## src/rtl/otter_mem_arbiter_pkg.sv

```systemverilog
`default_nettype none
// ============================================================================
// Module   : otter_arb_pkg
// Brief    : Shared types and encodings for the OTTER memory-port arbiter.
// Revision : 1.0 - initial release
// ============================================================================
package otter_arb_pkg;

  typedef enum logic [0:0] {
    ARB_IDLE = 1'b0,
    ARB_WAIT = 1'b1
  } arb_state_t;

  typedef enum logic [0:0] {
    OWN_IF = 1'b0,
    OWN_DM = 1'b1
  } owner_t;

  localparam int MEM_SIZE_W = 2;

  localparam logic [MEM_SIZE_W-1:0] SIZE_B = 2'd0;
  localparam logic [MEM_SIZE_W-1:0] SIZE_H = 2'd1;
  localparam logic [MEM_SIZE_W-1:0] SIZE_W = 2'd2;

endpackage
`default_nettype wire

```

## src/rtl/otter_mem_arbiter_if.sv

```systemverilog
`default_nettype none
// ============================================================================
// Module   : otter_mem_arbiter_if
// Brief    : IF/DM requester buses plus the shared memory command/response port.
// Revision : 1.0 - initial release
// ============================================================================
interface otter_mem_arbiter_if #(
  parameter int ADDR_W = 32,
  parameter int DATA_W = 32
);
  import otter_arb_pkg::*;

  logic                  if_req;
  logic [ADDR_W-1:0]     if_addr;
  logic                  if_gnt;
  logic                  if_rvalid;
  logic [DATA_W-1:0]     if_rdata;

  logic                  dm_req;
  logic                  dm_we;
  logic [ADDR_W-1:0]     dm_addr;
  logic [DATA_W-1:0]     dm_wdata;
  logic [MEM_SIZE_W-1:0] dm_size;
  logic                  dm_sign;
  logic                  dm_gnt;
  logic                  dm_rvalid;
  logic [DATA_W-1:0]     dm_rdata;

  logic                  mem_en;
  logic                  mem_we;
  logic [ADDR_W-1:0]     mem_addr;
  logic [DATA_W-1:0]     mem_wdata;
  logic [MEM_SIZE_W-1:0] mem_size;
  logic                  mem_sign;
  logic [DATA_W-1:0]     mem_rdata;

  logic                  stall_if;
  logic                  stall_dm;

  modport slave (
    input  if_req, if_addr,
    input  dm_req, dm_we, dm_addr, dm_wdata, dm_size, dm_sign,
    input  mem_rdata,
    output if_gnt, if_rvalid, if_rdata,
    output dm_gnt, dm_rvalid, dm_rdata,
    output mem_en, mem_we, mem_addr, mem_wdata, mem_size, mem_sign,
    output stall_if, stall_dm
  );

  modport master (
    output if_req, if_addr,
    output dm_req, dm_we, dm_addr, dm_wdata, dm_size, dm_sign,
    output mem_rdata,
    input  if_gnt, if_rvalid, if_rdata,
    input  dm_gnt, dm_rvalid, dm_rdata,
    input  mem_en, mem_we, mem_addr, mem_wdata, mem_size, mem_sign,
    input  stall_if, stall_dm
  );

endinterface
`default_nettype wire

```

## src/rtl/otter_mem_arbiter_perf_cnt.sv

```systemverilog
`default_nettype none
// ============================================================================
// Module   : otter_arb_perf_cnt
// Brief    : 32-bit wrapping enable counter; used only with OTTER_ARB_PERF_EN.
// Revision : 1.0 - initial release
// ============================================================================
module otter_arb_perf_cnt (
  input  wire logic        CLK,
  input  wire logic        RST,
  input  wire logic        i_en,
  output logic [31:0]      o_cnt
);

  logic [31:0] r_cnt;

  always_ff @(posedge CLK) begin
    if (RST)       r_cnt <= '0;
    else if (i_en) r_cnt <= r_cnt + 32'd1;
  end

  assign o_cnt = r_cnt;

endmodule
`default_nettype wire

```

## src/rtl/otter_mem_arbiter.sv

```systemverilog
`default_nettype none
// ============================================================================
// Module   : otter_mem_arbiter
// Brief    : Shares one memory port between IF and DM with read-latency
//            tracking; OTTER_ARB_PERF_EN adds stall-cycle counters.
// Revision : 1.0 - initial release
// ============================================================================
module otter_mem_arbiter
  import otter_arb_pkg::*;
#(
  parameter int ADDR_W        = 32,
  parameter int DATA_W        = 32,
  parameter int MEM_LAT       = 1,
  parameter int MAX_DM_STREAK = 4
) (
  input  wire logic           CLK,
  input  wire logic           RST,
  otter_mem_arbiter_if.slave  bus
`ifdef OTTER_ARB_PERF_EN
  ,
  output logic [31:0]         perf_if_stall,
  output logic [31:0]         perf_dm_stall
`endif
);

  localparam logic [1:0]        c_LAT_LAST  = 2'(MEM_LAT - 1);
  localparam int                c_STREAK_W  = $clog2(MAX_DM_STREAK + 1);
  localparam logic [c_STREAK_W-1:0] c_STREAK_MAX = c_STREAK_W'(MAX_DM_STREAK);
  localparam logic [ADDR_W-1:0] c_ADDR_ZERO = '0;
  localparam logic [DATA_W-1:0] c_DATA_ZERO = '0;

  arb_state_t            r_state, w_state_nxt;
  owner_t                r_owner, w_owner_nxt;
  logic [1:0]            r_lat_cnt, w_lat_nxt;
  logic [c_STREAK_W-1:0] r_streak, w_streak_nxt;

  logic w_rd_done, w_open, w_if_forced, w_gnt_if, w_gnt_dm, w_rv;
  logic w_stall_if, w_stall_dm;

  // Grants and rvalid are masked during RST so every output reads 0 then.
  assign w_rd_done   = (r_state == ARB_WAIT) && (r_lat_cnt == c_LAT_LAST);
  assign w_open      = !RST && ((r_state == ARB_IDLE) || w_rd_done);
  assign w_if_forced = bus.if_req && (r_streak == c_STREAK_MAX);
  assign w_gnt_dm    = w_open && bus.dm_req && !w_if_forced;
  assign w_gnt_if    = w_open && bus.if_req && !w_gnt_dm;
  assign w_rv        = !RST && w_rd_done;
  assign w_stall_if  = !RST && bus.if_req && !w_gnt_if;
  assign w_stall_dm  = !RST && bus.dm_req && !w_gnt_dm;

  assign bus.if_gnt    = w_gnt_if;
  assign bus.dm_gnt    = w_gnt_dm;
  assign bus.stall_if  = w_stall_if;
  assign bus.stall_dm  = w_stall_dm;
  assign bus.if_rvalid = w_rv && (r_owner == OWN_IF);
  assign bus.dm_rvalid = w_rv && (r_owner == OWN_DM);
  assign bus.if_rdata  = bus.if_rvalid ? bus.mem_rdata : c_DATA_ZERO;
  assign bus.dm_rdata  = bus.dm_rvalid ? bus.mem_rdata : c_DATA_ZERO;

  always_comb begin
    bus.mem_en    = 1'b0;
    bus.mem_we    = 1'b0;
    bus.mem_addr  = c_ADDR_ZERO;
    bus.mem_wdata = c_DATA_ZERO;
    bus.mem_size  = '0;
    bus.mem_sign  = 1'b0;
    if (w_gnt_dm) begin
      bus.mem_en    = 1'b1;
      bus.mem_we    = bus.dm_we;
      bus.mem_addr  = bus.dm_addr;
      bus.mem_wdata = bus.dm_wdata;
      bus.mem_size  = bus.dm_size;
      bus.mem_sign  = bus.dm_sign;
    end else if (w_gnt_if) begin
      bus.mem_en    = 1'b1;
      bus.mem_addr  = bus.if_addr;
      bus.mem_size  = SIZE_W;
    end
  end

  always_ff @(posedge CLK) begin
    if (RST) begin
      r_state   <= ARB_IDLE;
      r_owner   <= OWN_IF;
      r_lat_cnt <= '0;
      r_streak  <= '0;
    end else begin
      r_state   <= w_state_nxt;
      r_owner   <= w_owner_nxt;
      r_lat_cnt <= w_lat_nxt;
      r_streak  <= w_streak_nxt;
    end
  end

  always_comb begin
    w_state_nxt  = r_state;
    w_owner_nxt  = r_owner;
    w_lat_nxt    = r_lat_cnt;
    w_streak_nxt = r_streak;
    if (r_state == ARB_WAIT) begin
      w_lat_nxt = r_lat_cnt + 2'd1;
      if (w_rd_done) w_state_nxt = ARB_IDLE;
    end
    // A read granted in the rvalid cycle chains straight into the next wait.
    if (w_gnt_if || (w_gnt_dm && !bus.dm_we)) begin
      w_state_nxt = ARB_WAIT;
      w_lat_nxt   = '0;
      w_owner_nxt = w_gnt_if ? OWN_IF : OWN_DM;
    end
    if (!bus.if_req || w_gnt_if)
      w_streak_nxt = '0;
    else if (w_gnt_dm && (r_streak != c_STREAK_MAX))
      w_streak_nxt = r_streak + c_STREAK_W'(1);
  end

  a_if_req_held: assert property (@(posedge CLK) disable iff (RST)
    (bus.if_req && !bus.if_gnt) |=> bus.if_req);
  a_dm_req_held: assert property (@(posedge CLK) disable iff (RST)
    (bus.dm_req && !bus.dm_gnt) |=> bus.dm_req);

`ifdef OTTER_ARB_PERF_EN
  otter_arb_perf_cnt u_perf_if (
    .CLK   (CLK),
    .RST   (RST),
    .i_en  (w_stall_if),
    .o_cnt (perf_if_stall)
  );

  otter_arb_perf_cnt u_perf_dm (
    .CLK   (CLK),
    .RST   (RST),
    .i_en  (w_stall_dm),
    .o_cnt (perf_dm_stall)
  );
`endif

endmodule
`default_nettype wire

```

## src/flat_wrapper.sv

```systemverilog
// flat-port wrapper written by rule: the top's interface ports become plain ports
module otter_mem_arbiter_flat import otter_arb_pkg::*;
#(
  parameter int ADDR_W        = 32,
  parameter int DATA_W        = 32,
  parameter int MEM_LAT       = 1,
  parameter int MAX_DM_STREAK = 4
)
  (CLK, RST, bus_if_req, bus_if_addr, bus_dm_req, bus_dm_we, bus_dm_addr, bus_dm_wdata, bus_dm_size, bus_dm_sign, bus_mem_rdata, bus_if_gnt, bus_if_rvalid, bus_if_rdata, bus_dm_gnt, bus_dm_rvalid, bus_dm_rdata, bus_mem_en, bus_mem_we, bus_mem_addr, bus_mem_wdata, bus_mem_size, bus_mem_sign, bus_stall_if, bus_stall_dm);
  otter_mem_arbiter_if #(.ADDR_W(ADDR_W), .DATA_W(DATA_W)) bus_i ();
  input  wire logic CLK;
  input  wire logic RST;
  input wire logic [$bits(bus_i.if_req)-1:0] bus_if_req;
  input wire logic [$bits(bus_i.if_addr)-1:0] bus_if_addr;
  input wire logic [$bits(bus_i.dm_req)-1:0] bus_dm_req;
  input wire logic [$bits(bus_i.dm_we)-1:0] bus_dm_we;
  input wire logic [$bits(bus_i.dm_addr)-1:0] bus_dm_addr;
  input wire logic [$bits(bus_i.dm_wdata)-1:0] bus_dm_wdata;
  input wire logic [$bits(bus_i.dm_size)-1:0] bus_dm_size;
  input wire logic [$bits(bus_i.dm_sign)-1:0] bus_dm_sign;
  input wire logic [$bits(bus_i.mem_rdata)-1:0] bus_mem_rdata;
  output wire logic [$bits(bus_i.if_gnt)-1:0] bus_if_gnt;
  output wire logic [$bits(bus_i.if_rvalid)-1:0] bus_if_rvalid;
  output wire logic [$bits(bus_i.if_rdata)-1:0] bus_if_rdata;
  output wire logic [$bits(bus_i.dm_gnt)-1:0] bus_dm_gnt;
  output wire logic [$bits(bus_i.dm_rvalid)-1:0] bus_dm_rvalid;
  output wire logic [$bits(bus_i.dm_rdata)-1:0] bus_dm_rdata;
  output wire logic [$bits(bus_i.mem_en)-1:0] bus_mem_en;
  output wire logic [$bits(bus_i.mem_we)-1:0] bus_mem_we;
  output wire logic [$bits(bus_i.mem_addr)-1:0] bus_mem_addr;
  output wire logic [$bits(bus_i.mem_wdata)-1:0] bus_mem_wdata;
  output wire logic [$bits(bus_i.mem_size)-1:0] bus_mem_size;
  output wire logic [$bits(bus_i.mem_sign)-1:0] bus_mem_sign;
  output wire logic [$bits(bus_i.stall_if)-1:0] bus_stall_if;
  output wire logic [$bits(bus_i.stall_dm)-1:0] bus_stall_dm;
  assign bus_i.if_req = bus_if_req;
  assign bus_i.if_addr = bus_if_addr;
  assign bus_i.dm_req = bus_dm_req;
  assign bus_i.dm_we = bus_dm_we;
  assign bus_i.dm_addr = bus_dm_addr;
  assign bus_i.dm_wdata = bus_dm_wdata;
  assign bus_i.dm_size = bus_dm_size;
  assign bus_i.dm_sign = bus_dm_sign;
  assign bus_i.mem_rdata = bus_mem_rdata;
  assign bus_if_gnt = bus_i.if_gnt;
  assign bus_if_rvalid = bus_i.if_rvalid;
  assign bus_if_rdata = bus_i.if_rdata;
  assign bus_dm_gnt = bus_i.dm_gnt;
  assign bus_dm_rvalid = bus_i.dm_rvalid;
  assign bus_dm_rdata = bus_i.dm_rdata;
  assign bus_mem_en = bus_i.mem_en;
  assign bus_mem_we = bus_i.mem_we;
  assign bus_mem_addr = bus_i.mem_addr;
  assign bus_mem_wdata = bus_i.mem_wdata;
  assign bus_mem_size = bus_i.mem_size;
  assign bus_mem_sign = bus_i.mem_sign;
  assign bus_stall_if = bus_i.stall_if;
  assign bus_stall_dm = bus_i.stall_dm;
  otter_mem_arbiter #(.ADDR_W(ADDR_W), .DATA_W(DATA_W), .MEM_LAT(MEM_LAT), .MAX_DM_STREAK(MAX_DM_STREAK)) u_core (.CLK(CLK), .RST(RST), .bus(bus_i));
endmodule
```

## config.mk

```make
export PLATFORM = ihp-sg13g2
export DESIGN_NAME = otter_mem_arbiter_flat
export DESIGN_NICKNAME = d
export VERILOG_FILES = /design/src/rtl/otter_mem_arbiter_pkg.sv /design/src/rtl/otter_mem_arbiter_if.sv /design/src/rtl/otter_mem_arbiter_perf_cnt.sv /design/src/rtl/otter_mem_arbiter.sv /design/src/flat_wrapper.sv
export SDC_FILE = /design/constraint.sdc
export NUM_CORES = 1
export LEC_CHECK = 0
export BUFFER_PORTS_ARGS = -buffer_cell sg13g2_buf_2
export CAP_MARGIN = 20
export CORE_UTILIZATION = 32
export CTS_BUF_LIST = sg13g2_buf_2
export DETAILED_ROUTE_END_ITERATION = 16
export GPL_TIMING_DRIVEN = 0
export PLACE_DENSITY = 0.83
export SLEW_MARGIN = 30
export SYNTH_ARGS = -nofsm -noshare
export SYNTH_HDL_FRONTEND = slang
export SYNTH_SLANG_ARGS = --single-unit
```

## constraint.sdc

```tcl
create_clock -name CLK -period 1.7 [get_ports CLK]
set_clock_uncertainty 0.2 [all_clocks]
set_input_delay 0.34 -clock CLK [delete_from_list [all_inputs] [get_ports CLK]]
set_output_delay 0.34 -clock CLK [all_outputs]
set_load 0.05 [all_outputs]
```

## ihp-sg13g2_excerpts/config.mk

```make
# Excerpt of ihp-sg13g2/config.mk
# A value set with ?= is a default, which the design's own settings replace.
export DONT_USE_CELLS += \
sg13g2_lgcp_1 \
sg13g2_sighold \
sg13g2_slgcp_1 \
sg13g2_dfrbp_2
export IO_PLACER_V ?= Metal2
export IO_PLACER_H ?= Metal3
export CORE_MARGIN ?= 17.5
export PLACE_DENSITY ?= 0.65
export MIN_ROUTING_LAYER    ?= Metal2
export MAX_ROUTING_LAYER    ?= Metal5
```

## ihp-sg13g2_excerpts/tech.lef

```lef
# Excerpt of ihp-sg13g2/lef/sg13g2_tech.lef
LAYER Metal1
  TYPE ROUTING ;
  DIRECTION HORIZONTAL ;
  PITCH 0.42 ;
  WIDTH 0.16 ;
END Metal1
LAYER Metal2
  TYPE ROUTING ;
  DIRECTION VERTICAL ;
  PITCH 0.48 ;
  WIDTH 0.20 ;
END Metal2
LAYER Metal3
  TYPE ROUTING ;
  DIRECTION HORIZONTAL ;
  PITCH 0.42 ;
  WIDTH 0.20 ;
END Metal3
LAYER Metal4
  TYPE ROUTING ;
  DIRECTION VERTICAL ;
  PITCH 0.48 ;
  WIDTH 0.20 ;
END Metal4
LAYER Metal5
  TYPE ROUTING ;
  DIRECTION HORIZONTAL ;
  PITCH 0.42 ;
  WIDTH 0.20 ;
END Metal5
# Excerpt of ihp-sg13g2/lef/sg13g2_stdcell.lef
SITE CoreSite
  CLASS CORE ;
  SIZE 0.48 BY 3.78 ;
END CoreSite
```

## ihp-sg13g2_excerpts/setRC.tcl

```tcl
# Excerpt of ihp-sg13g2/setRC.tcl
# Resistance in kohm and capacitance in pF, per um of wire. Final timing uses extracted values instead.
set_layer_rc -layer Metal2 -resistance 2.53519E-03 -capacitance 1.69121E-04
set_layer_rc -layer Metal3 -resistance 1.54329E-03 -capacitance 1.82832E-04
set_layer_rc -layer Metal4 -resistance 6.31424E-04 -capacitance 1.66454E-04
set_layer_rc -layer Metal5 -resistance 6.84051E-04 -capacitance 8.57431E-05
set_wire_rc -signal -resistance 2.07259E-03 -capacitance 1.73072E-04
set_wire_rc -clock -resistance 2.48603E-03 -capacitance 1.44812E-04
```

## ihp-sg13g2_excerpts/cells.lib

```liberty
/* An excerpt, not the whole library; the values are those that the flow read. It holds, for a
   selection of cell families, the type with the most instances after synthesis of the first run. It
   also covers part of the worst setup path after synthesis of the first run. Delay tables are given
   for some arcs of that path. Other cells, attributes and tables are omitted. */
/* ihp-sg13g2/lib/sg13g2_stdcell_typ_1p20V_25C.lib */
library (sg13g2_stdcell_typ_1p20V_25C) {
  delay_model : table_lookup;
  capacitive_load_unit (1,pf);
  leakage_power_unit : "1pW";
  time_unit : "1ns";
  voltage_unit : "1V";
  input_threshold_pct_fall : 50;
  input_threshold_pct_rise : 50;
  nom_temperature : 25;
  nom_voltage : 1.2;
  output_threshold_pct_fall : 50;
  output_threshold_pct_rise : 50;
  slew_lower_threshold_pct_fall : 20;
  slew_lower_threshold_pct_rise : 20;
  slew_upper_threshold_pct_fall : 80;
  slew_upper_threshold_pct_rise : 80;
  operating_conditions (sg13g2_stdcell_typ_1p20V_25C) {
    process : 1;
    temperature : 25;
    voltage : 1.2;
  }
  lu_table_template (TIMING_DELAY_7x7ds1) {
    variable_1 : input_net_transition;
    variable_2 : total_output_net_capacitance;
  }
  cell (sg13g2_and2_1) {
    area : 9.072;
    cell_leakage_power : 137.61;
    pin (X) {
      direction : "output";
      function : "(A*B)";
      max_capacitance : 0.3;
    }
    pin (A) {
      direction : "input";
      capacitance : 0.00254256;
    }
    pin (B) {
      direction : "input";
      capacitance : 0.00253612;
    }
  }
  cell (sg13g2_buf_1) {
    area : 7.2576;
    cell_leakage_power : 110.317;
    pin (X) {
      direction : "output";
      function : "A";
      max_capacitance : 0.3;
    }
    pin (A) {
      direction : "input";
      capacitance : 0.00226339;
    }
  }
  cell (sg13g2_buf_4) {
    area : 14.5152;
    pin (X) {
      direction : "output";
      function : "A";
      max_capacitance : 1.2;
      timing () {
        related_pin : "A";
        timing_sense : positive_unate;
        timing_type : combinational;
        cell_fall (TIMING_DELAY_7x7ds1) {
          index_1 ("0.0186, 0.0966, 0.174, 0.3294, 0.6408, 1.263, 2.5074");
          index_2 ("0.001, 0.0936, 0.156, 0.2592, 0.432, 0.72, 1.2");
          values ( \
            "0.0624446, 0.126646, 0.162059, 0.219971, 0.3164, 0.47678, 0.744084", \
            "0.0998451, 0.165055, 0.200625, 0.258456, 0.354944, 0.515315, 0.782426", \
            "0.124525, 0.191821, 0.227359, 0.285247, 0.381483, 0.541902, 0.809068", \
            "0.159644, 0.231784, 0.267445, 0.325087, 0.421314, 0.581694, 0.848629", \
            "0.206049, 0.287523, 0.324136, 0.381138, 0.476863, 0.636349, 0.903047", \
            "0.260422, 0.356317, 0.393672, 0.451581, 0.546171, 0.704788, 0.970741", \
            "0.316414, 0.433542, 0.476436, 0.536923, 0.632485, 0.792146, 1.05667" \
          );
        }
      }
    }
    pin (A) {
      direction : "input";
      capacitance : 0.00370215;
    }
  }
  cell (sg13g2_inv_1) {
    area : 5.4432;
    cell_leakage_power : 63.0032;
    pin (Y) {
      direction : "output";
      function : "!(A)";
      max_capacitance : 0.3;
    }
    pin (A) {
      direction : "input";
      capacitance : 0.00286745;
    }
  }
  cell (sg13g2_nand2_2) {
    area : 10.8864;
    pin (Y) {
      direction : "output";
      function : "!(A*B)";
      max_capacitance : 0.6;
      timing () {
        related_pin : "B";
        timing_sense : negative_unate;
        timing_type : combinational;
        cell_fall (TIMING_DELAY_7x7ds1) {
          index_1 ("0.0186, 0.0966, 0.174, 0.3294, 0.6408, 1.263, 2.5074");
          index_2 ("0.001, 0.0468, 0.078, 0.1296, 0.216, 0.36, 0.6");
          values ( \
            "0.0335398, 0.133185, 0.199677, 0.309473, 0.493418, 0.799786, 1.31017", \
            "0.0573555, 0.170153, 0.237361, 0.347459, 0.53152, 0.838136, 1.34871", \
            "0.0707263, 0.201703, 0.271956, 0.383336, 0.567648, 0.874229, 1.38559", \
            "0.0874377, 0.253501, 0.332187, 0.450887, 0.638709, 0.946017, 1.45676", \
            "0.109149, 0.33448, 0.431088, 0.567201, 0.771483, 1.08904, 1.60204", \
            "0.141235, 0.454795, 0.580609, 0.752435, 0.993675, 1.34648, 1.8855", \
            "0.190172, 0.620193, 0.797667, 1.02807, 1.33693, 1.76615, 2.37824" \
          );
        }
      }
    }
    pin (A) {
      direction : "input";
      capacitance : 0.00559162;
    }
    pin (B) {
      direction : "input";
      capacitance : 0.00571313;
    }
  }
  cell (sg13g2_nand3_1) {
    area : 9.072;
    cell_leakage_power : 87.1848;
    pin (Y) {
      direction : "output";
      function : "!(A*B*C)";
      max_capacitance : 0.3;
    }
    pin (A) {
      direction : "input";
      capacitance : 0.00287977;
    }
    pin (B) {
      direction : "input";
      capacitance : 0.00300949;
    }
    pin (C) {
      direction : "input";
      capacitance : 0.00297917;
    }
  }
  cell (sg13g2_o21ai_1) {
    area : 9.072;
    cell_leakage_power : 126.64;
    pin (Y) {
      direction : "output";
      function : "!((A1+A2)*B1)";
      max_capacitance : 0.3;
      timing () {
        related_pin : "A2";
        timing_sense : negative_unate;
        timing_type : combinational;
        cell_rise (TIMING_DELAY_7x7ds1) {
          index_1 ("0.0186, 0.0966, 0.174, 0.3294, 0.6408, 1.263, 2.5074");
          index_2 ("0.001, 0.0234, 0.039, 0.0648, 0.108, 0.18, 0.3");
          values ( \
            "0.0584838, 0.216364, 0.323736, 0.501108, 0.797254, 1.29094, 2.11355", \
            "0.0878974, 0.251992, 0.359716, 0.537206, 0.834034, 1.32767, 2.1505", \
            "0.108542, 0.286795, 0.394957, 0.572486, 0.869307, 1.3633, 2.186", \
            "0.138326, 0.351492, 0.466028, 0.646014, 0.942668, 1.43697, 2.25916", \
            "0.182284, 0.454787, 0.590403, 0.787454, 1.09313, 1.58775, 2.4096", \
            "0.246029, 0.602823, 0.773941, 1.01491, 1.36082, 1.8818, 2.7062", \
            "0.341258, 0.812032, 1.03885, 1.34698, 1.78162, 2.39048, 3.28783" \
          );
        }
      }
    }
    pin (A1) {
      direction : "input";
      capacitance : 0.00337155;
    }
    pin (A2) {
      direction : "input";
      capacitance : 0.0033406;
    }
    pin (B1) {
      direction : "input";
      capacitance : 0.00320963;
    }
  }
}
```

-- Cells and area after synthesis of the first run, for the excerpt's cell types
- cells by type (cell ; number ; area (um2)):
    and2_1 ; 101 ; 916.3
    inv_1 ; 37 ; 201.4
    nand3_1 ; 34 ; 308.4
    o21ai_1 ; 34 ; 308.4
    buf_1 ; 13 ; 94.3
    buf_4 ; 4 ; 58.1
    nand2_2 ; 1 ; 10.9
    other types (17) ; 44 ; 836.4
    all cells ; 268 ; 2734.3

-- Worst setup path after synthesis of the first run, arc by arc
OpenSTA, ideal clock, no wires.
- path kind: input to output
- arrival at the input port: 0.3400 ns
- arcs (cell ; timing arc ; edges ; input transition (ns) ; fanout ; load capacitance (pF) ; arc delay (ns)):
    nand2b_1 ; A_N->Y ; fall->fall ; 0.0000 ; 5 ; 0.0148 ; 0.1140
    nor2b_1 ; A->Y ; fall->rise ; 0.0970 ; 3 ; 0.0114 ; 0.1254
    nand2_2 ; B->Y ; rise->fall ; 0.1209 ; 8 ; 0.0248 ; 0.1232
    buf_4 ; A->X ; fall->fall ; 0.1035 ; 10 ; 0.0315 ; 0.1236
    o21ai_1 ; A2->Y ; fall->rise ; 0.0410 ; 1 ; 0.0500 ; 0.4097
- arrival: 1.2361 ns
- data required time: 1.1600 ns
- path slack: -0.0761 ns

==> flow_metrics.py, run 1 <==
metrics = {
    "synth": {
        "synthesis.instances": 268,
        "synth_area_um2": 2730,
        "synth_simple_gate_area_share_pct": 53.7,
        "postSynthAreaPerCell_um2": 10.2,
        "synthXorXnorAreaFrac_pct": 2.12,
        "synth_compound_area_share_pct": 13.3,
        "synth_seq_cells": 7,
        "netlist-cell-type-count": 24,
        "synth.top_cell.area_share_pct": 33.5,
        "synth_area_leaders": "and2_1 34%, dfrbpq_1 13%, nand3_1 11%",
        "yosys.area.top_type": "and2_1",
        "synth_mux_area_share_pct": 0,
        "ys.warnings.count": 1,
        "yosysSeqAreaShare_pct": 12.5,
        "synth_comb_area_leader": "simple AND/OR/NAND/NOR gates",
    },
    "die": {
        "fp-row-count": 24,
        "die_x_um": 127,
        "start_util_pct": 32.7,
        "io_pins": 275,
        "die_h_um": 127,
    },
    "placed_design": {
        "pre_cts_ws_ns": -0.609,
        "placed_cells": 567,
        "dp_hpwl_um": 12800,
        "io_buffer_count": 274,
        "place_congestion": 0.643,
    },
    "clocking": {
        "clock-sinks": 7,
        "h-tree-depth": 1,
        "cts_made_buffers": 3,
        "root_buffer": "buf_2",
        "hold_buffers": 0,
        "cts_max_path_buffers": 2,
    },
    "timing": {
        "worst_endpoint": "bus_mem_wdata[13]",
        "worstEndpointType": "output port",
    },
    "status": {
        "outcome.stop_stage": "global routing",
        "status": "did not finish",
        "firstError": "[ERROR DPL-0038] Utilization greater than 100%, impossible to legalize",
    },
    "global_routing": {
        "grt_max_degree": 9,
    },
}
[cell usage after synthesis (all sizes together)]
cell      n
nand2b    3
xor2      2
buf      22
nand3    34
xnor2     2
nand4     1
nor2      5
dfrbpq    7
nor2b     3
and3      3
inv      37
nor4      2
a221oi    3
and2    101
o21ai    34
nor3      2
or2       1
a21o      1
nand2     4
tiehi     1
[per-stage QoR]
step / hold WS, ns / util (%) / instance area [µm²]
2_1_floorplan: 0.103 / - / 2840
3_3_place_gp: 0.135 / 63.7 / 5330
3_5_place_dp: 0.141 / 65.4 / 5460
4_1_cts: 0.140 / 94.1 / 7870
[kinds of logic after synthesis]
kind of cell | Yosys count
XOR/XNOR | 4
AO/OA/AOI/OAI | 38
other | 1
flip-flops | 7
buffers and inverters | 59
AND/OR/NAND/NOR | 159
[what timing repair did]
item,4_1_cts
resized for setup,291
pin swaps,75
setup endpoints to repair,127
setup buffers,48
==> inputs of run 2 (changes only) <==
Settings changed: CORE_UTILIZATION 32 to 20, CTS_BUF_LIST sg13g2_buf_2 to not set, PLACE_DENSITY 0.83 to not set, PLACE_DENSITY_LB_ADDON set to 0.15.
==> flow_metrics.py, run 2 <==
metrics = {
    "status": {
        "status": "complete, but fails checks",
        "violations": "setup timing",
    },
    "synth": {
        "synth_area_leaders": "and2_1 34%, dfrbpq_1 13%, nand3_1 11%",
        "yosysMostFrequentCell": "and2_1",
        "synth_simple_gate_area_share_pct": 53.7,
        "synth_seq_cells": 7,
        "synth.top_cell.area_share_pct": 33.5,
        "yosysSeqAreaShare_pct": 12.5,
        "synth_mux_area_share_pct": 0,
        "synthesis.instances": 268,
        "synth_area_um2": 2730,
        "synthXorXnorAreaFrac_pct": 2.12,
        "postSynthAreaPerCell_um2": 10.2,
        "netlist-cell-type-count": 24,
        "yosys_most_used_dff": "dfrbpq_1",
        "ys.warnings.count": 1,
        "synth_commonest_cells": "101 x and2_1, 37 x inv_1, 34 x nand3_1, 34 x o21ai_1, 13 x buf_1",
        "synth_comb_area_leader": "simple AND/OR/NAND/NOR gates",
        "yosys.area.top_type": "and2_1",
        "synth_compound_area_share_pct": 13.3,
    },
    "drt": {
        "route.layer.metal2.wl_um": 10500,
        "metal3RoutedLength_um": 7050,
        "routed-wl-metal4_um": 228,
        "post-route-drc-count": 0,
        "routedWlPerCell_um": 28.5,
        "drt-initial-drc-count": 117,
        "num_vias": 2920,
        "dr.pass1.iters": 4,
        "via_per_inst": 4.69,
        "routed_wl_um": 17800,
        "ant_nets": 0,
    },
    "setup_path": {
        "path_cells": "o21ai_1, buf_2, nor2b_2, nand2_2, buf_8, buf_16, buf_16, o21ai_1, buf_4",
        "endpoint_kind": "output pin",
        "crit_required_ns": 1.16,
        "cpPeakStageDelay_ns": 0.18,
        "arrival_ns": 1.30,
        "cp_num_buf_inv": 5,
        "start_kind": "flop",
        "crit_slowest_cell": "dfrbpq_2",
        "cp_top_family": "buffers and inverters",
        "crit_fanout": 8,
        "criticalPathCategory": "reg -> out",
    },
    "timing": {
        "period_minus_slack_ns": 1.84,
        "slew_headroom_pct": 92.4,
        "setup_viol": 94,
        "rsz0062_at_grt": "true",
        "fmaxAchievable_ghz": 0.544,
        "slew_viol_final": 0,
        "drv_fanout": 0,
        "final.setup.worst_slack_ns": -0.139,
        "whs_ns": 0.138,
        "post-route-period-util_pct": 108,
        "tightest_slew_ns": 0.191,
        "hold_viol": 0,
    },
    "clocking": {
        "cts_max_path_buffers": 2,
        "root_buffer": "buf_4",
        "cts_made_buffers": 3,
        "cts_tree": "done",
        "h-tree-depth": 1,
        "clk_latency_ns": 0.16,
        "clock-sinks": 7,
        "path_clk_slew_ns": 0.04,
    },
    "global_routing": {
        "antenna_found_initial": 0,
        "grt_pass1_wl_um": 25400,
        "grt.busiest_layer": "Metal2",
        "grt_util_metal3_pct": 14.2,
        "grt_max_degree": 9,
        "grt_usage_pct": 9.81,
        "gr-usage-metal2_pct": 26.6,
        "grt_pass1_vias": 3145,
        "overflow": 0,
        "metal4_usage_pct": 0,
    },
    "finish": {
        "top_regs": "u_core.r_streak: 3 flops, u_core.r_lat_cnt: 2 flops",
        "regMostFlops": "u_core.r_streak",
        "layout_commonest_cell": "buf_2",
        "layout-drive-gt1-share_pct": 61.5,
        "stdcell_count": 623,
        "num_antenna_cells": 0,
        "largest_reg_flops": 3,
        "layout_common_cells": "154 x buf_2, 121 x buf_8, 71 x and2_1, 40 x buf_4, 37 x inv_1",
        "syn_to_final_growth_pct": 219,
        "fin_nets": 760,
    },
    "die": {
        "fp-row-count": 30,
        "io_pins": 275,
        "die_h_um": 152,
        "nWellTaps": 0,
        "core-area_um2": 13200,
        "dieArea_um2": 23100,
        "start_util_pct": 20.7,
        "die_x_um": 152,
    },
    "placed_design": {
        "dp_hpwl_um": 12700,
        "placed_cells": 567,
        "io_buffer_count": 274,
        "place_congestion": 0.619,
    },
    "job": {
        "maxCapViolations": 0,
    },
    "pwr": {
        "max-vdd-ir-drop_mv": 2.33,
        "powerDensity_nw_per_um2": 136,
        "p_leak_uw": 0.438,
    },
    "min_path": {
        "min_path_type": "reg -> reg",
    },
}
[run 2: cell counts after synthesis]
Identical to the previous run, type by type.
[run 2: routing by layer]
| layer | vias up | share of wire (%) |
|---|---|---|
| Metal4 | 2 | 1.3 |
| Metal3 | 36 | 40 |
| Metal2 | 1325 | 59 |
| Metal1 | 1557 | - |
| Metal5 | - | 0.039 |
[run 2: path summary, 6_finish.rpt]
| path | endpoint | cells after the start | startpoint | slack (ns) |
|---|---|---|---|---|
| worst min-delay path | u_core.r_streak[0] | 2 | u_core.r_streak[0] | 0.14 |
| worst max-delay path | bus_mem_addr[24] | 9 | u_core.r_lat_cnt[0] | -0.14 |
| worst max register to register | u_core.r_streak[2] | 9 | u_core.r_state | 0.40 |
| worst min register to register | u_core.r_streak[0] | 2 | u_core.r_streak[0] | 0.14 |
[run 2: kinds of logic after synthesis]
group / Yosys count
xor+xnor: 4
buf+inv: 59
flops: 7
compound gates: 38
simple gates: 159
other cells: 1
[run 2: cell type report]
class / instances / area [µm²]
repair buffers: 349 / 5570
clock buffers: 3 / 43.5
inverters: 37 / 214
tie cells: 7 / 50.8
flip-flops and latches: 7 / 352
fillers: 618 / 4500
multi-input cells: 201 / 1960
clock inverters: 1 / 5.44
plain buffers: 18 / 535
[run 2: where the power goes]
group | switching, µW | total (µW) | internal (µW)
logic | 391 | 837 | 446
clock network | 46.2 | 113 | 66.3
registers | 3.14 | 235 | 232
[run 2: timing repair]
item / in CTS / in global routing
gates cloned: 0 / 0
setup endpoints to repair: 131 / 136
setup buffers: 58 / 7
hold buffers: 0 / 0
resized for setup: 340 / 26
hold endpoints to repair: 0 / 0
pin swaps: 87 / 16
[run 2: tightest hold or removal path, stage by stage, from the launching register on]
cell and delay (ns):
dfrbpq_2 0.20, nand2_1 0.04, a221oi_1 0.06
[run 2: metrics by stage]
stage | power [µW] | worst slack [ns] | setup TNS [ns] | instance area [µm²] | utilization [%]
final | 1180 | -0.139 | -7.06 | 8730 | 66.0
after global routing | 1230 | -0.234 | -15.33 | 8730 | 66.0
after CTS | 1150 | -0.151 | -7.46 | 8550 | 64.7
after detailed placement | 785 | -0.642 | -35.87 | 5460 | 41.3
after global placement | 772 | -0.247 | -19.41 | 5330 | 40.3
after floorplan | 559 | -0.0428 | -1.11 | 2840 | -
(Power assumes the default switching activity.)
==> inputs of run 3 (changes only) <==
Settings changed: SYNTH_HIERARCHICAL set to 1.
==> flow_metrics.py, run 3 <==
metrics = {
    "pwr": {
        "max-vdd-ir-drop_mv": 2.45,
        "p_leak_uw": 0.426,
        "powerDensity_nw_per_um2": 157,
    },
    "finish": {
        "fin_nets": 734,
        "n_fill_cell": 607,
        "regMostFlops": "u_core/r_streak",
        "layout_common_cells": "158 x buf_8, 140 x buf_2, 105 x and2_1, 50 x buf_1, 27 x and2_2",
        "num_antenna_cells": 0,
        "top_regs": "u_core/r_streak: 3 flops, u_core/r_lat_cnt: 2 flops",
        "syn_to_final_growth_pct": 229,
        "largest_reg_flops": 3,
        "layout_commonest_cell": "buf_8",
        "layout-drive-gt1-share_pct": 62.8,
    },
    "die": {
        "nWellTaps": 0,
        "die_x_um": 151,
        "dieArea_um2": 22700,
        "start_util_pct": 20.5,
        "die_h_um": 151,
        "core-area_um2": 13100,
        "fp-row-count": 30,
        "io_pins": 275,
    },
    "synth": {
        "synth_area_leaders": "and2_1 45%, a21o_1 16%, dfrbpq_1 13%",
        "yosysSeqAreaShare_pct": 12.8,
        "synthesis.instances": 231,
        "synth_area_um2": 2680,
        "synth_commonest_cells": "132 x and2_1, 33 x a21o_1, 9 x buf_8, 7 x dfrbpq_1",
        "yosysMostFrequentCell": "and2_1",
        "yosys_most_used_dff": "dfrbpq_1",
        "ys.warnings.count": 4,
        "synth_seq_cells": 7,
        "postSynthAreaPerCell_um2": 11.6,
        "netlist-cell-type-count": 27,
        "yosys.area.top_type": "and2_1",
        "synth.top_cell.area_share_pct": 44.7,
    },
    "setup_path": {
        "endpoint_kind": "output pin",
        "crit_fanout": 8,
        "crit_required_ns": 1.16,
        "cp-startpoint": "u_core/r_lat_cnt[1]",
        "criticalPathCategory": "reg -> out",
        "start_kind": "flop",
        "cpPeakStageDelay_ns": 0.19,
        "r2r_start": "u_core/r_lat_cnt[1]",
        "timing.critical_path.mode_cell": "buf_16",
        "crit_slowest_cell": "dfrbpq_2",
        "path_cells": "or2_2, a221oi_1, buf_4, buf_16, buf_1, buf_16, buf_16, and2_2, buf_8",
        "arrival_ns": 1.36,
    },
    "status": {
        "violations": "setup timing",
        "status": "complete, but fails checks",
    },
    "drt": {
        "routedWlPerCell_um": 30.1,
        "via_per_inst": 4.77,
        "dr.pass1.iters": 4,
        "drt-initial-drc-count": 126,
        "post-route-drc-count": 0,
        "num_vias": 2847,
        "routed_wl_um": 18000,
        "ant_nets": 0,
    },
    "global_routing": {
        "gr-usage-metal2_pct": 26.2,
        "grt_pass1_wl_um": 23900,
        "overflow": 0,
        "metal4_usage_pct": 0.489,
        "grt_max_degree": 9,
        "grt_usage_pct": 9.64,
        "grt.busiest_layer": "Metal2",
        "antenna_found_initial": 0,
        "grt_pass1_vias": 2943,
        "grt_util_metal3_pct": 13.4,
    },
    "placed_design": {
        "io_buffer_count": 273,
        "dp_hpwl_um": 12600,
        "place_congestion": 0.624,
    },
    "timing": {
        "slew_viol_final": 0,
        "post-route-period-util_pct": 112,
        "fmaxAchievable_ghz": 0.526,
        "tightest_slew_ns": 0.217,
        "drv_fanout": 0,
        "final.setup.worst_slack_ns": -0.200,
        "whs_ns": 0.122,
        "final.setup.tns_ns": -17.01,
        "period_minus_slack_ns": 1.90,
        "rsz0062_at_grt": "true",
        "slew_headroom_pct": 91.4,
        "setup_viol": 132,
        "hold_viol": 0,
    },
    "min_path": {
        "min_path_type": "reg -> reg",
        "worstHoldStart": "u_core/r_streak[2]",
    },
    "clocking": {
        "cts_tree": "done",
        "path_clk_slew_ns": 0.04,
        "cts_made_buffers": 3,
        "root_buffer": "buf_4",
        "cts_max_path_buffers": 2,
        "h-tree-depth": 1,
        "clk_latency_ns": 0.16,
        "clock-sinks": 7,
    },
    "job": {
        "maxCapViolations": 0,
    },
}
==> run 3: logic make-up after synthesis <==
group | after synthesis | share of synthesized area (%)
xor+xnor | 4 | 2.17
buf+inv | 21 | 11.6
other cells | 1 | 0.271
compound gates | 39 | 18.3
flops | 7 | 12.8
mux | 1 | 0.677
simple gates | 158 | 54.3
==> run 3: final cells by class <==
cell class	count	area (µm²)	area share, %
Sequential cell	7	347	3.93
Clock buffer	3	43.5	0.494
Multi-Input combinational cell	202	2100	23.8
Inverter	3	16.3	0.185
Clock inverter	1	5.44	0.0617
Tie cell	7	50.8	0.576
Timing Repair Buffer	357	5750	65.1
Buffer	17	513	5.82
==> run 3: report_power, final <==
part | switching, µW | internal (µW) | total (µW)
Sequential | 4.17 | 232 | 236
Clock | 42.4 | 66.2 | 109
Combinational | 467 | 575 | 1040
==> run 3: per-stage QoR <==
step	power (µW)	area [µm²]	setup slack (ns)	cells	util, %
2_1_floorplan	636	2770	0.00318	237	-
3_3_place_gp	871	5240	-0.169	510	40.1
3_5_place_dp	887	5380	-0.971	529	41.2
4_1_cts	1340	8500	-0.188	594	65.0
5_1_grt	1440	8820	-0.270	597	67.5
6_report	1390	8820	-0.200	597	67.5
==> run 3: worst max-delay path: cells and delay by family (launching register included) <==
family                 cells  cell delay (ns)
AO/OA/AOI/OAI              1             0.17
buffers and inverters      6             0.59
flip-flops                 1             0.19
AND/OR/NAND/NOR            2             0.25
==> run 3: layer usage <==
layer | vias up | share of wire (%) | wire length [µm]
Metal3 | 50 | 39 | 7050
Metal4 | 0 | 2.5 | 449
Metal2 | 1329 | 58 | 10500
Metal1 | 1468 | - | -
Metal5 | - | 0 | 0
==> run 3: what timing repair did <==
action	in CTS	in global routing
setup buffers	62	16
gates cloned	0	0
resized for setup	345	52
hold buffers	0	0
endpoints found under the setup margin	132	142
pin swaps	60	23
==> run 3: final timing paths <==
check | end | slack (ns) | cells after the start
max | bus_mem_wdata[29] | -0.20 | 9
min | u_core/r_streak[2] | 0.12 | 2
max reg2reg | u_core/r_owner | -0.11 | 18
min reg2reg | u_core/r_streak[2] | 0.12 | 2
